===== src/rtl/pat_flow_ctl_if.sv =====
// pat_flow_ctl_if: decoder <-> flow-controller bundle.
// master = decoder side, slave = pat_flow_ctl.
interface pat_flow_ctl_if #(
    parameter int I_ADR_WIDTH  = 10,
    parameter int OFFSET_WIDTH = 8,
    parameter int SP_WIDTH     = 4
);
    logic                    en;
    logic                    restart;
    logic [I_ADR_WIDTH-1:0]  restart_adr;
    logic                    op_bf;
    logic                    op_bb;
    logic                    op_call;
    logic                    op_return;
    logic [OFFSET_WIDTH-1:0] offset;
    logic [I_ADR_WIDTH-1:0]  call_target;
    logic [I_ADR_WIDTH-1:0]  pc;
    logic [I_ADR_WIDTH-1:0]  ret_adr;
    logic [SP_WIDTH-1:0]     sp;
    logic                    stack_empty;
    logic                    stack_full;
    logic                    err_overflow;
    logic                    err_underflow;

    modport master (
        output en, restart, restart_adr,
        output op_bf, op_bb, op_call, op_return,
        output offset, call_target,
        input  pc, ret_adr, sp,
        input  stack_empty, stack_full,
        input  err_overflow, err_underflow
    );

    modport slave (
        input  en, restart, restart_adr,
        input  op_bf, op_bb, op_call, op_return,
        input  offset, call_target,
        output pc, ret_adr, sp,
        output stack_empty, stack_full,
        output err_overflow, err_underflow
    );
endinterface


===== src/rtl/pat_flow_ctl.sv =====
// pat_flow_ctl: registered PC with hardware call/return stack.
// Optional macro PAT_STACK_CHECK_EN: sticky overflow/underflow detection.
module pat_flow_ctl #(
    parameter int I_ADR_WIDTH  = 10,
    parameter int OFFSET_WIDTH = 8,
    parameter int STACK_DEPTH  = 8,
    parameter int SP_WIDTH     = 4
) (
    input logic          clk,
    input logic          reset,
    pat_flow_ctl_if.slave bus
);
    localparam int IDX_W = SP_WIDTH - 1;

    logic [I_ADR_WIDTH-1:0] pc_q, pc_d;
    logic [SP_WIDTH-1:0]    sp_q, sp_d;
    logic [I_ADR_WIDTH-1:0] stack_q [STACK_DEPTH];

    logic                   push_we;
    logic [IDX_W-1:0]       push_idx;
    logic [IDX_W-1:0]       top_idx;
    logic [I_ADR_WIDTH-1:0] pc_inc;
    logic [I_ADR_WIDTH-1:0] off_ext;
    logic                   empty;
    logic                   full;

    // sp == STACK_DEPTH wraps the low bits to 0, so top_idx lands on DEPTH-1
    assign top_idx = sp_q[IDX_W-1:0] - IDX_W'(1);
    assign pc_inc  = pc_q + I_ADR_WIDTH'(1);
    assign off_ext = I_ADR_WIDTH'(bus.offset);
    assign empty   = (sp_q == '0);
    assign full    = (sp_q == SP_WIDTH'(STACK_DEPTH));

`ifdef PAT_STACK_CHECK_EN
    logic ovf_q, ovf_d;
    logic udf_q, udf_d;
`endif

    // Next-state selection: restart > hold > return > call > bb > bf > inc
    always_comb begin
        pc_d     = pc_q;
        sp_d     = sp_q;
        push_we  = 1'b0;
        push_idx = sp_q[IDX_W-1:0];
`ifdef PAT_STACK_CHECK_EN
        ovf_d    = ovf_q;
        udf_d    = udf_q;
`endif
        if (bus.restart) begin
            pc_d  = bus.restart_adr;
            sp_d  = '0;
`ifdef PAT_STACK_CHECK_EN
            ovf_d = 1'b0;
            udf_d = 1'b0;
`endif
        end else if (!bus.en) begin
            pc_d = pc_q;
        end else if (bus.op_return) begin
            if (!empty) begin
                pc_d = stack_q[top_idx];
                sp_d = sp_q - SP_WIDTH'(1);
            end else begin
`ifdef PAT_STACK_CHECK_EN
                pc_d  = pc_inc;
                udf_d = 1'b1;
`else
                pc_d = stack_q[0];
`endif
            end
        end else if (bus.op_call) begin
            if (!full) begin
                push_we = 1'b1;
                sp_d    = sp_q + SP_WIDTH'(1);
                pc_d    = bus.call_target;
            end else begin
`ifdef PAT_STACK_CHECK_EN
                pc_d  = pc_inc;
                ovf_d = 1'b1;
`else
                push_we  = 1'b1;
                push_idx = '1;
                pc_d     = bus.call_target;
`endif
            end
        end else if (bus.op_bb) begin
            pc_d = pc_q - off_ext;
        end else if (bus.op_bf) begin
            pc_d = pc_q + off_ext;
        end else begin
            pc_d = pc_inc;
        end
    end

    // PC and stack-pointer registers
    always_ff @(posedge clk or posedge reset) begin
        if (reset) begin
            pc_q <= '0;
            sp_q <= '0;
        end else begin
            pc_q <= pc_d;
            sp_q <= sp_d;
        end
    end

    // Stack storage; restart deliberately leaves contents intact
    always_ff @(posedge clk or posedge reset) begin
        if (reset) begin
            for (int i = 0; i < STACK_DEPTH; i++) begin
                stack_q[i] <= '0;
            end
        end else if (push_we) begin
            stack_q[push_idx] <= pc_inc;
        end
    end

`ifdef PAT_STACK_CHECK_EN
    // Sticky error flags, cleared only by reset or restart
    always_ff @(posedge clk or posedge reset) begin
        if (reset) begin
            ovf_q <= 1'b0;
            udf_q <= 1'b0;
        end else begin
            ovf_q <= ovf_d;
            udf_q <= udf_d;
        end
    end

    assign bus.err_overflow  = ovf_q;
    assign bus.err_underflow = udf_q;
`else
    assign bus.err_overflow  = 1'b0;
    assign bus.err_underflow = 1'b0;
`endif

    assign bus.pc          = pc_q;
    assign bus.sp          = sp_q;
    assign bus.stack_empty = empty;
    assign bus.stack_full  = full;
    assign bus.ret_adr     = empty ? '0 : stack_q[top_idx];

endmodule


===== src/flat_wrapper.sv =====
// flat-port wrapper written by rule: the top's interface ports become plain ports
module pat_flow_ctl_flat 
#(
    parameter int I_ADR_WIDTH  = 10,
    parameter int OFFSET_WIDTH = 8,
    parameter int STACK_DEPTH  = 8,
    parameter int SP_WIDTH     = 4
)
  (clk, reset, bus_en, bus_restart, bus_restart_adr, bus_op_bf, bus_op_bb, bus_op_call, bus_op_return, bus_offset, bus_call_target, bus_pc, bus_ret_adr, bus_sp, bus_stack_empty, bus_stack_full, bus_err_overflow, bus_err_underflow);
  pat_flow_ctl_if #(.I_ADR_WIDTH(I_ADR_WIDTH), .OFFSET_WIDTH(OFFSET_WIDTH), .SP_WIDTH(SP_WIDTH)) bus_i ();
  input logic clk;
  input logic reset;
  input wire logic [$bits(bus_i.en)-1:0] bus_en;
  input wire logic [$bits(bus_i.restart)-1:0] bus_restart;
  input wire logic [$bits(bus_i.restart_adr)-1:0] bus_restart_adr;
  input wire logic [$bits(bus_i.op_bf)-1:0] bus_op_bf;
  input wire logic [$bits(bus_i.op_bb)-1:0] bus_op_bb;
  input wire logic [$bits(bus_i.op_call)-1:0] bus_op_call;
  input wire logic [$bits(bus_i.op_return)-1:0] bus_op_return;
  input wire logic [$bits(bus_i.offset)-1:0] bus_offset;
  input wire logic [$bits(bus_i.call_target)-1:0] bus_call_target;
  output wire logic [$bits(bus_i.pc)-1:0] bus_pc;
  output wire logic [$bits(bus_i.ret_adr)-1:0] bus_ret_adr;
  output wire logic [$bits(bus_i.sp)-1:0] bus_sp;
  output wire logic [$bits(bus_i.stack_empty)-1:0] bus_stack_empty;
  output wire logic [$bits(bus_i.stack_full)-1:0] bus_stack_full;
  output wire logic [$bits(bus_i.err_overflow)-1:0] bus_err_overflow;
  output wire logic [$bits(bus_i.err_underflow)-1:0] bus_err_underflow;
  assign bus_i.en = bus_en;
  assign bus_i.restart = bus_restart;
  assign bus_i.restart_adr = bus_restart_adr;
  assign bus_i.op_bf = bus_op_bf;
  assign bus_i.op_bb = bus_op_bb;
  assign bus_i.op_call = bus_op_call;
  assign bus_i.op_return = bus_op_return;
  assign bus_i.offset = bus_offset;
  assign bus_i.call_target = bus_call_target;
  assign bus_pc = bus_i.pc;
  assign bus_ret_adr = bus_i.ret_adr;
  assign bus_sp = bus_i.sp;
  assign bus_stack_empty = bus_i.stack_empty;
  assign bus_stack_full = bus_i.stack_full;
  assign bus_err_overflow = bus_i.err_overflow;
  assign bus_err_underflow = bus_i.err_underflow;
  pat_flow_ctl #(.I_ADR_WIDTH(I_ADR_WIDTH), .OFFSET_WIDTH(OFFSET_WIDTH), .STACK_DEPTH(STACK_DEPTH), .SP_WIDTH(SP_WIDTH)) u_core (.clk(clk), .reset(reset), .bus(bus_i));
endmodule

===== config.mk =====
export PLATFORM = asap7
export DESIGN_NAME = pat_flow_ctl_flat
export DESIGN_NICKNAME = d
export VERILOG_FILES = /design/src/rtl/pat_flow_ctl_if.sv /design/src/rtl/pat_flow_ctl.sv /design/src/flat_wrapper.sv
export SDC_FILE = /design/constraint.sdc
export NUM_CORES = 1
export LEC_CHECK = 0
export BUFFER_PORTS_ARGS = -buffer_cell BUFx3_ASAP7_75t_R
export CAP_MARGIN = 10
export CORE_MARGIN = 1
export CORE_UTILIZATION = 60
export CORNER = TC
export CTS_BUF_LIST = BUFx16f_ASAP7_75t_R
export CTS_CLUSTER_DIAMETER = 25
export CTS_CLUSTER_SIZE = 40
export DETAILED_ROUTE_END_ITERATION = 10
export PLACE_DENSITY = 0.85
export SETUP_SLACK_MARGIN = 50.0
export SLEW_MARGIN = 40
export SYNTH_ARGS = -nofsm -noshare
export SYNTH_HDL_FRONTEND = slang
export SYNTH_SLANG_ARGS = --single-unit
export TNS_END_PERCENT = 5

===== constraint.sdc =====
# times in ps, capacitances in fF
create_clock -name clk -period 560 [get_ports clk]
set_input_delay 56 -clock clk [delete_from_list [all_inputs] [get_ports clk]]
set_output_delay 56 -clock clk [all_outputs]
set_load 5 [all_outputs]

==> summary.txt, run 1 <==
status = finished clean
critical path startpoint category = flop
unrepaired setup endpoints after global routing = false
P per Cell Area = 12300 nW/µm²
overall global routing resource usage = 0.119
cell taking the most area after synthesis = DFFASRHQNx1
average vias per placed instance = 7.88
CTS tree = done
Synth Flop Type = DFFASRHQNx1
Detailed Place HPWL = 1.50 mm
WL per Instance = 2.31 µm
Finished Layout Cells = 884
Post-CTS Setup Repair Bufs = 0
fmax = 2.14 GHz
Buf+Inv Stages, Crit Path = 2
Final Util = 0.696
Final Cycle Share = 0.836
most common cell in the netlist = DFFASRHQNx1
r2r setup slk = 110 ps
Worst Path Required = 504 ps
endpoints failing setup = 0
Clock power frac = 0.154
Worst Hold Class = in -> async
CTS-repair resized insts = 0
area delta synth->final = 14.1%
Final Max Tran Viols = 0
CTS clock-pin slew for the worst setup and hold paths = 12 ps
Setup crit end kind = output pin
Reg power frac = 0.312
Post-synth ARST share = 1.00
Skew-Pair Late Insertion Delay = 49 ps
crit path cell chain = NAND2x1, NOR2x1, AO21x1, OA211x2, OR3x1, INVx1, BUFx3
placed insts = 864
combinational share of power = 0.534
area of the mapped netlist = 91.3 µm²
P_leak = 76.7 nW
H-tree depth = 3
Via Count = 6968
Setup CP Type = reg -> out
sequential area share after synthesis = 0.390
syn_area_per_cell = 0.138 µm²
Synth Register Bits = 94
post-synth top area share = 0.390
clock skew = 4.38 ps
input/output buffers = 61
Worst Path Max Fanout = 19
core area = 150 µm²
layout cell share with drive strength beyond 1 = 0.365
synth cell count leaders = 94 x DFFASRHQNx1, 76 x AO21x1, 71 x OA21x2
largest net degree at the start of global routing = 57
CP max-delay cell = DFFASRHQNx1
CTS hold repair buffers = 0
placement row count = 45
CTS sink count = 94
grt ovf = 0
NetSw = 0.507 mW
Yosys cell types = 37
DRC Markers = 0
number of global-route vias before repair = 6300
Fin Setup TNS = 0 ps
first-pass GRT wire length = 3.18 mm
FF+latch area = 35.6 µm²
post-route ant nets = 0
Ys Warns = 1
r2r startpoint = u_core.bus.pc[0]
dpl ws = 115 ps
Syn Inst Count = 663
Layout fillers = 731
# IOs = 64
fin crit period = 468 ps
worst-case clock buffer depth = 2
Worst path max stage delay = 113 ps
Slew @ Worst Pin = 199 ps
Die Area = 206 µm²
CTS root buf = BUFx16f
area of the multi-input gates = 49.7 µm²
Initial Utilization = 0.611
TritonRoute pass-1 iters = 4
Die Span X = 14.3 µm
TritonCTS buffer count = 9
setup ws final = 91.7 ps
Max-Cap Viols = 0
WP data arrival = 412 ps
maximum VDD drop = 3820 µV
Slew HR = 0.378
critical path's top delay family = simple AND/OR/NAND/NOR gates
switch share = 0.396
Area contributors post-synth = DFFASRHQNx1 39%, OA21x2 7.9%, AO21x1 7.3%
Int Pwr = 0.775 mW
final WL = 2.04 mm
FF-to-FF End = u_core.bus.pc[6]
Final Hold Fails = 0
die boundary height = 14.3 µm
Final #Nets = 828
Worst Reg-to-Reg Cells = 10
antenna cells = 0
DRT iter0 DRCs = 262
RePlAce Congestion = 0.592
-- power groups by stage --
| stage | Clock (mW) | Sequential, mW | Combinational (mW) |
|---|---|---|---|
| after global placement | 0 | 0.400 | 0.671 |
| after global routing | 0.204 | 0.405 | 0.708 |
| after floorplan | 0 | 0.373 | 0.591 |
| after CTS | 0.198 | 0.399 | 0.681 |
| after detailed placement | 0 | 0.402 | 0.678 |
| final | 0.198 | 0.399 | 0.685 |
-- cell usage in the layout, fill, tap and decap left out, drive strengths merged --
cell type and instances:
AND3 15, OR5 2, NOR2 38, OR3 12, MAJ 8, AOI211 5
OA222 7, XOR2 6, AO222 3, NAND2 69, AO21 76, OR4 5
AO221 22, BUF 78, AND4 2, OR2 8, OAI21 3, TIELO 2
AO22 2, CKINVDC 1, TIEHI 94, AOI21 3, AOI221 1, DFFASRHQN 94
OA21 71, FA 3, AO32 1, INV 56, AOI22 3, XNOR2 25
AND2 47, OAI22 1, OA22 7, OA211 19, OA33 5
-- stage by stage --
| stage | cell area (µm²) | hold slack [ps] | power [mW] |
|---|---|---|---|
| 2_1_floorplan | 95.5 | 67.6 | 0.964 |
| 3_3_place_gp | 100 | 69.2 | 1.07 |
| 3_5_place_dp | 100 | 69.0 | 1.08 |
| 4_1_cts | 104 | 44.6 | 1.28 |
| 5_1_grt | 104 | 39.9 | 1.32 |
| 6_report | 104 | 33.9 | 1.28 |
-- worst max path at each step --
stage | startpoint | end | slack [ps] | cells after the start
global route | u_core.bus.sp[0] | bus_ret_adr[3] | 81 | 7
global placement | u_core.bus.pc[0] | u_core.bus.pc[9] | 122 | 10
floorplan | u_core.bus.pc[1] | u_core.bus.pc[9] | 148 | 10
finish | u_core.bus.sp[0] | bus_ret_adr[3] | 92 | 7
detailed placement | u_core.bus.pc[0] | u_core.bus.pc[9] | 115 | 10
CTS | u_core.bus.sp[0] | bus_ret_adr[3] | 97 | 7
-- registers in the layout (all words and copies together) (netlist names) --
| signal | flops |
|---|---|
| u_core.bus.sp | 4 |
| u_core.bus.pc | 10 |
| u_core.stack_q | 80 |
-- cell families after synthesis --
logic type      after synthesis  share of synthesized area
xor+xnor                     31                     0.0544
fa+ha+maj                    11                     0.0182
simple gates                198                      0.192
other cells                   2                   0.000958
compound gates              229                      0.280
buf+inv                      98                     0.0645
flops                        94                      0.390
-- area by class of cell --
type / count / area share
Clock buffer: 9 / 0.0277
Clock inverter: 7 / 0.00686
Inverter: 50 / 0.0213
Multi-Input combinational cell: 469 / 0.477
Sequential cell: 94 / 0.342
Tap cell: 90 / 0.0252
Tie cell: 96 / 0.0403
Timing Repair Buffer: 69 / 0.0593
-- layer usage --
metal,vias to the layer above,track usage,wire length (µm)
M1,2456,-,-
M2,3799,0.288,669
M3,652,0.239,1010
M4,61,0.0274,307
M5,0,0.0284,52
M6,0,0,0
M7,-,0,0
(Power assumes the default switching activity.)
==> inputs of run 2 (changes only) <==
--- a/config.mk
+++ b/config.mk
@@ -5,6 +5,7 @@
 export SDC_FILE = /design/constraint.sdc
 export NUM_CORES = 1
 export LEC_CHECK = 0
+export ABC_AREA = 1
 export BUFFER_PORTS_ARGS = -buffer_cell BUFx3_ASAP7_75t_R
 export CAP_MARGIN = 10
 export CORE_MARGIN = 1
==> constraint.sdc (replaced) <==
# times in ps, capacitances in fF
create_clock -name clk -period 474 [get_ports clk]
set_input_delay 47.4 -clock clk [delete_from_list [all_inputs] [get_ports clk]]
set_output_delay 47.4 -clock clk [all_outputs]
set_load 5 [all_outputs]
==> summary.txt, run 2 <==
Post-synth ARST share = 1.00 (unchanged)
P_leak = 75.3 nW (-1.8%)
Die Area = 209 µm² (+1.8%)
commonest non-fill, non-tap cell in the layout = NOR2x1
Final Max Tran Viols = 0 (unchanged)
clock skew = 5.49 ps (+1.11 ps)
core area = 151 µm² (+0.88%)
Final Hold Fails = 0 (unchanged)
worst-case clock buffer depth = 2 (unchanged)
FF-to-FF End = u_core.stack_q[9]
routed wl M4 = 304 µm (-0.98%)
post-synth top area share = 0.382 (-0.00823)
fin crit period = 414 ps
first-pass GRT wire length = 3.38 mm (+6.2%)
CTS hold repair buffers = 0 (unchanged)
FF+latch area = 35.6 µm² (unchanged)
sequential area share after synthesis = 0.382 (-0.00823)
Max-Cap Viols = 0 (unchanged)
WP data arrival = 366 ps (-46 ps)
CTS sink count = 94 (unchanged)
area of the mapped netlist = 93.3 µm² (+2.2%)
TritonRoute pass-1 iters = 4 (unchanged)
Area contributors post-synth = DFFASRHQNx1 38%, NOR2x1 11%, AO21x1 10%
WL per Instance = 2.31 µm (about the same)
commonest non-fill, non-tap cells in the layout = 118 x NOR2x1, 110 x AO21x1, 94 x DFFASRHQNx1, 94 x TIEHIx1, 85 x BUFx3
Syn Inst Count = 698 (+5.3%)
largest net degree at the start of global routing = 30 (-47%)
Yosys cell types = 43 (+16%)
# IOs = 64 (unchanged)
Via Count = 7194 (+3.2%)
input/output buffers = 61 (unchanged)
worst setup path start = u_core.bus.sp[0]
syn_area_per_cell = 0.134 µm² (-3.0%)
r2r setup slk = 104 ps (-7 ps)
placement row count = 45 (unchanged)
Final #Nets = 884 (+6.8%)
M2 Routed Length = 713 µm (+6.6%)
CTS-repair resized insts = 0 (unchanged)
synth cell count leaders = 118 x NOR2x1, 110 x AO21x1, 94 x DFFASRHQNx1
Min Hold Slack = 9.78 ps (-24.1 ps)
die boundary height = 14.5 µm (+0.92%)
CTS clock-pin slew for the worst setup and hold paths = 13 ps (about the same)
Worst Path Max Fanout = 13 (-6)
DRT iter0 DRCs = 245 (-6.5%)
Slew HR = 0.594 (+0.216)
r2r startpoint = u_core.bus.pc[0]
Worst Hold Class = in -> async
H-tree depth = 3 (unchanged)
RePlAce Congestion = 0.637 (+7.7%)
Initial Utilization = 0.618 (+0.00773)
Detailed Place HPWL = 1.67 mm (+12%)
post-route ant nets = 0 (unchanged)
Worst Path Required = 427 ps (-77 ps)
Post-CTS Setup Repair Bufs = 10 (+10)
Setup CP Type = reg -> out
area delta synth->final = 15.6%
max reg flops = 80 (unchanged)
grt ovf = 0 (unchanged)
Layout fillers = 721 (-1.4%)
area of the multi-input gates = 49.9 µm² (+0.26%)
Synth Register Bits = 94 (unchanged)
unrepaired setup endpoints after global routing = false
DRC Markers = 0 (unchanged)
average vias per placed instance = 7.66 (-2.8%)
overall global routing resource usage = 0.128 (+0.00907)
Worst Reg-to-Reg Cells = 9 (-1)
Setup crit end kind = output pin
Die Span X = 14.5 µm (+0.92%)
Final Cycle Share = 0.873
fmax = 2.42 GHz
M3 wire length = 1.06 mm (+5.2%)
status = finished clean
maximum VDD drop = 3740 µV (-2.1%)
number of global-route vias before repair = 6420 (+1.9%)
Fin Setup TNS = 0 ps (unchanged)
Synth Flop Type = DFFASRHQNx1
Skew-Pair Late Insertion Delay = 52 ps (+3 ps)
Top reg by flops = u_core.stack_q
most common cell in the netlist = NOR2x1
final WL = 2.17 mm (+6.3%)
CTS root buf = BUFx16f
endpoints failing setup = 0 (unchanged)
layout cell share with drive strength beyond 1 = 0.252 (-0.113)
CTS tree = done
TritonCTS buffer count = 9 (unchanged)
Slew @ Worst Pin = 130 ps (-69.3 ps)
antenna cells = 0 (unchanged)
P per Cell Area = 15000 nW/µm² (+22%)
Ys Warns = 1 (unchanged)
critical path startpoint category = flop
cell taking the most area after synthesis = DFFASRHQNx1
## run 2: routing by layer
metal	vias to the layer above	GRT usage	part of all wire
M1	2530	-	-
M4	87	0.0313	0.14
M2	3889	0.302	0.33
M5	0	0.0420	0.040
M3	688	0.254	0.49
M7	-	0	0
M6	0	0	0
## run 2: worst max-delay path, cell delays in order, from the launching register on
cell         delay (ps)
DFFASRHQNx1          80
AND2x4               34
NOR2x1               21
NOR2x2               35
INVx1                39
OR3x1                36
OA211x2              41
BUFx3                27
## run 2: cells by family after synthesis
family                     synth area share
AOI/OAI and AO/OA                     0.294
DFF                                   0.382
adders and majority gates           0.00797
buffers and inverters                0.0828
xor gates and xnor gates             0.0344
other                              0.000938
and+or+nand+nor                       0.198
## run 2: cell type report
| class | count | area share |
|---|---|---|
| Multi-Input combinational cell | 479 | 0.462 |
| Sequential cell | 94 | 0.330 |
| Timing Repair Buffer | 88 | 0.0757 |
| Tie cell | 96 | 0.0389 |
| Inverter | 77 | 0.0342 |
| Clock buffer | 9 | 0.0268 |
| Tap cell | 90 | 0.0243 |
| Clock inverter | 6 | 0.00730 |
## run 2: worst max path at each step
stage / slack (ps) / endpoint
floorplan: 121 / u_core.bus.pc[9]
global placement: 81 / bus_ret_adr[5]
detailed placement: 75 / bus_ret_adr[5]
CTS: 67 / bus_ret_adr[4]
global route: 51 / bus_ret_adr[2]
finish: 60 / bus_ret_adr[2]
## run 2: through the flow
stage	utilization	power (mW)	setup slack, ps	instances	cell area (µm²)
6_report	0.715	1.62	60.4	939	108
5_1_grt	0.715	1.66	51.5	939	108
4_1_cts	0.715	1.61	66.7	939	108
3_5_place_dp	0.685	1.36	74.7	914	103
3_3_place_gp	0.681	1.34	80.7	912	103
2_1_floorplan	-	1.20	121	792	97.4
## run 2: power by group
group          switching, mW  total [mW]  internal, mW
clock                  0.102       0.239         0.138
combinational          0.485       0.890         0.405
sequential             0.108       0.491         0.383
total                  0.695        1.62         0.925
==> inputs of run 3 (changes only) <==
--- a/config.mk
+++ b/config.mk
@@ -6,9 +6,9 @@
 export NUM_CORES = 1
 export LEC_CHECK = 0
 export ABC_AREA = 1
-export BUFFER_PORTS_ARGS = -buffer_cell BUFx3_ASAP7_75t_R
+export BUFFER_PORTS_ARGS = -buffer_cell BUFx4_ASAP7_75t_R
 export CAP_MARGIN = 10
-export CORE_MARGIN = 1
+export CORE_MARGIN = 1.2
 export CORE_UTILIZATION = 60
 export CORNER = TC
 export CTS_BUF_LIST = BUFx16f_ASAP7_75t_R
==> summary.txt, run 3 (synthesized netlist as in run 2, its figures left out) <==
Via Count = 7158 (-0.50%)
unrepaired setup endpoints after global routing = false
Detailed Place HPWL = 1.67 mm (about the same)
crit path cell chain = BUFx6f, INVx1, BUFx6f, AO22x1, NOR2x1, OR3x1, OA211x2, BUFx4
CP max-delay cell = DFFASRHQNx1
fin crit period = 409 ps (-4.55 ps)
WL per Instance = 2.41 µm (+4.3%)
overall global routing resource usage = 0.122 (-0.00611)
most used cell, CP = BUFx6f
M4 Use GR = 0.0321 (+0.000813)
Setup crit end kind = output pin
Finished Layout Cells = 932 (-0.75%)
CTS clock-pin slew for the worst setup and hold paths = 12 ps (about the same)
Final Cycle Share = 0.863 (-0.00959)
Layout fillers = 800 (+11%)
layout cell share with drive strength beyond 1 = 0.247 (-0.00503)
Die Area = 221 µm² (+5.6%)
input/output buffers = 61 (unchanged)
Final Hold Fails = 0 (unchanged)
CTS hold repair buffers = 0 (unchanged)
core area = 151 µm² (unchanged)
critical path startpoint category = flop
WP data arrival = 362 ps (-5 ps)
FF+latch area = 35.6 µm² (unchanged)
# IOs = 64 (unchanged)
M3 wire length = 1.12 mm (+5.2%)
M3 Use GR = 0.244 (-0.00945)
post-route ant nets = 0 (unchanged)
Buf+Inv Stages, Crit Path = 4 (+2)
largest net degree at the start of global routing = 76 (+150%)
endpoints failing setup = 0 (unchanged)
DRT iter0 DRCs = 181 (-26%)
clock skew = 5.90 ps (+0.411 ps)
TritonCTS buffer count = 9 (unchanged)
Worst path max stage delay = 65 ps (-14 ps)
CTS tree = done
M2 Resource Use GR = 0.287 (-0.0143)
commonest non-fill, non-tap cells in the layout = 118 x NOR2x1, 110 x AO21x1, 94 x DFFASRHQNx1, 94 x TIEHIx1, 62 x INVx1
TritonRoute pass-1 iters = 4 (unchanged)
Die Span X = 14.9 µm (+2.8%)
placed insts = 908 (-0.66%)
Final #Nets = 876 (-0.90%)
Skew-Pair Late Insertion Delay = 51 ps (about the same)
placement row count = 45 (unchanged)
Worst Reg-to-Reg Cells = 12 (+3)
Worst Hold Class = in -> async
Setup CP Type = reg -> out
r2r setup slk = 106 ps (+3 ps)
H-tree depth = 3 (unchanged)
first-pass GRT wire length = 3.47 mm (+2.6%)
Worst Path Required = 427 ps (about the same)
Final Max Tran Viols = 0 (unchanged)
Worst Path Max Fanout = 16 (+3)
Top reg by flops = u_core.stack_q
maximum VDD drop = 3770 µV (+0.87%)
routed wl M4 = 318 µm (+4.6%)
worst-case clock buffer depth = 2 (unchanged)
total power = 1.62 mW (+0.25%)
final WL = 2.24 mm (+3.6%)
average vias per placed instance = 7.68 (+0.25%)
die boundary height = 14.9 µm (+2.8%)
RePlAce Congestion = 0.652 (+2.3%)
commonest non-fill, non-tap cell in the layout = NOR2x1
P_leak = 75.4 nW (+0.13%)
antenna cells = 0 (unchanged)
Initial Utilization = 0.618 (unchanged)
area delta synth->final = 15.7% (about the same)
area of the multi-input gates = 49.9 µm² (unchanged)
status = finished clean
Max-Cap Viols = 0 (unchanged)
CTS sink count = 94 (unchanged)
fmax = 2.44 GHz (+1.1%)
Min Hold Slack = 10.1 ps (+0.292 ps)
FF-to-FF End = u_core.bus.pc[9]
r2r startpoint = u_core.bus.pc[1]
Slew @ Worst Pin = 179 ps (+49.4 ps)
CTS root buf = BUFx16f
Fin Setup TNS = 0 ps (unchanged)
critical path's top delay family = buffers and inverters
grt ovf = 0 (unchanged)
DRC Markers = 0 (unchanged)
layer with the highest usage = M2
P per Cell Area = 15100 nW/µm² (+0.18%)
M2 Routed Length = 743 µm (+4.2%)
max reg flops = 80 (unchanged)
number of global-route vias before repair = 6464 (+0.69%)
Slew HR = 0.440 (-0.154)
==> run 3: cell count changes in the layout (fill, tap and decap cells not counted), moves of 2 or more <==
cell / before / now
BUFx3: 85 / 15
BUFx4: 0 / 61
INVx2: 11 / 15
INVx4: 2 / 4
INVx5: 2 / 0
==> run 3: what timing repair did <==
action	CTS	global route
endpoints found under the setup margin	8	1
resized for setup	0	1
gates cloned	0	0
setup buffers	6	0
==> run 3: cell type report <==
type | instances | share of cell area
well taps | 90 | 0.0243
repair buffers | 80 | 0.0785
multi-input cells | 479 | 0.462
clock buffers | 9 | 0.0267
tie cells | 96 | 0.0389
flip-flops and latches | 94 | 0.330
inverters | 77 | 0.0345
clock inverters | 7 | 0.00486
==> run 3: through the flow <==
stage / util / cell area (µm²) / setup WS (ps)
floorplan: - / 97.4 / 121
global placement: 0.684 / 103 / 77.7
detailed placement: 0.684 / 103 / 72.4
CTS: 0.711 / 107 / 59.6
global route: 0.715 / 108 / 58.5
finish: 0.715 / 108 / 65.0
==> run 3: per-layer routing <==
metal,part of all wire,up-vias
M1,-,2515
M2,0.33,3889
M3,0.50,674
M4,0.14,76
M5,0.028,2
M6,0,2
M7,0.00089,-
==> run 3: report_power, final <==
part	internal (mW)	switching [mW]	total (mW)
Combinational	0.412	0.487	0.899
Clock	0.136	0.0972	0.233
Sequential	0.383	0.109	0.493
Total	0.931	0.693	1.62
==> run 3: worst max path at each step <==
stage / from / to / slack, ps / cells after the start
5_1_grt: u_core.bus.sp[1] / bus_ret_adr[2] / 59 / 8
6_report: u_core.bus.sp[1] / bus_ret_adr[2] / 65 / 8
2_1_floorplan: u_core.bus.pc[1] / u_core.bus.pc[9] / 121 / 12
3_3_place_gp: u_core.bus.sp[0] / bus_ret_adr[5] / 78 / 7
4_1_cts: u_core.bus.sp[1] / bus_ret_adr[2] / 60 / 8
3_5_place_dp: u_core.bus.sp[0] / bus_ret_adr[5] / 72 / 7
==> run 3: worst reg2reg max path, stage delays in order, from the launching register on <==
cell         delay [ps]
DFFASRHQNx1          88
INVx1                43
FAx1                 25
INVx1                22
NAND2x1              16
AOI21x1              28
AOI21x1              24
OAI21x1              20
NAND2x1              15
AOI21x1              18
AND2x2               26
OAI21x1              10
AOI21x1              12
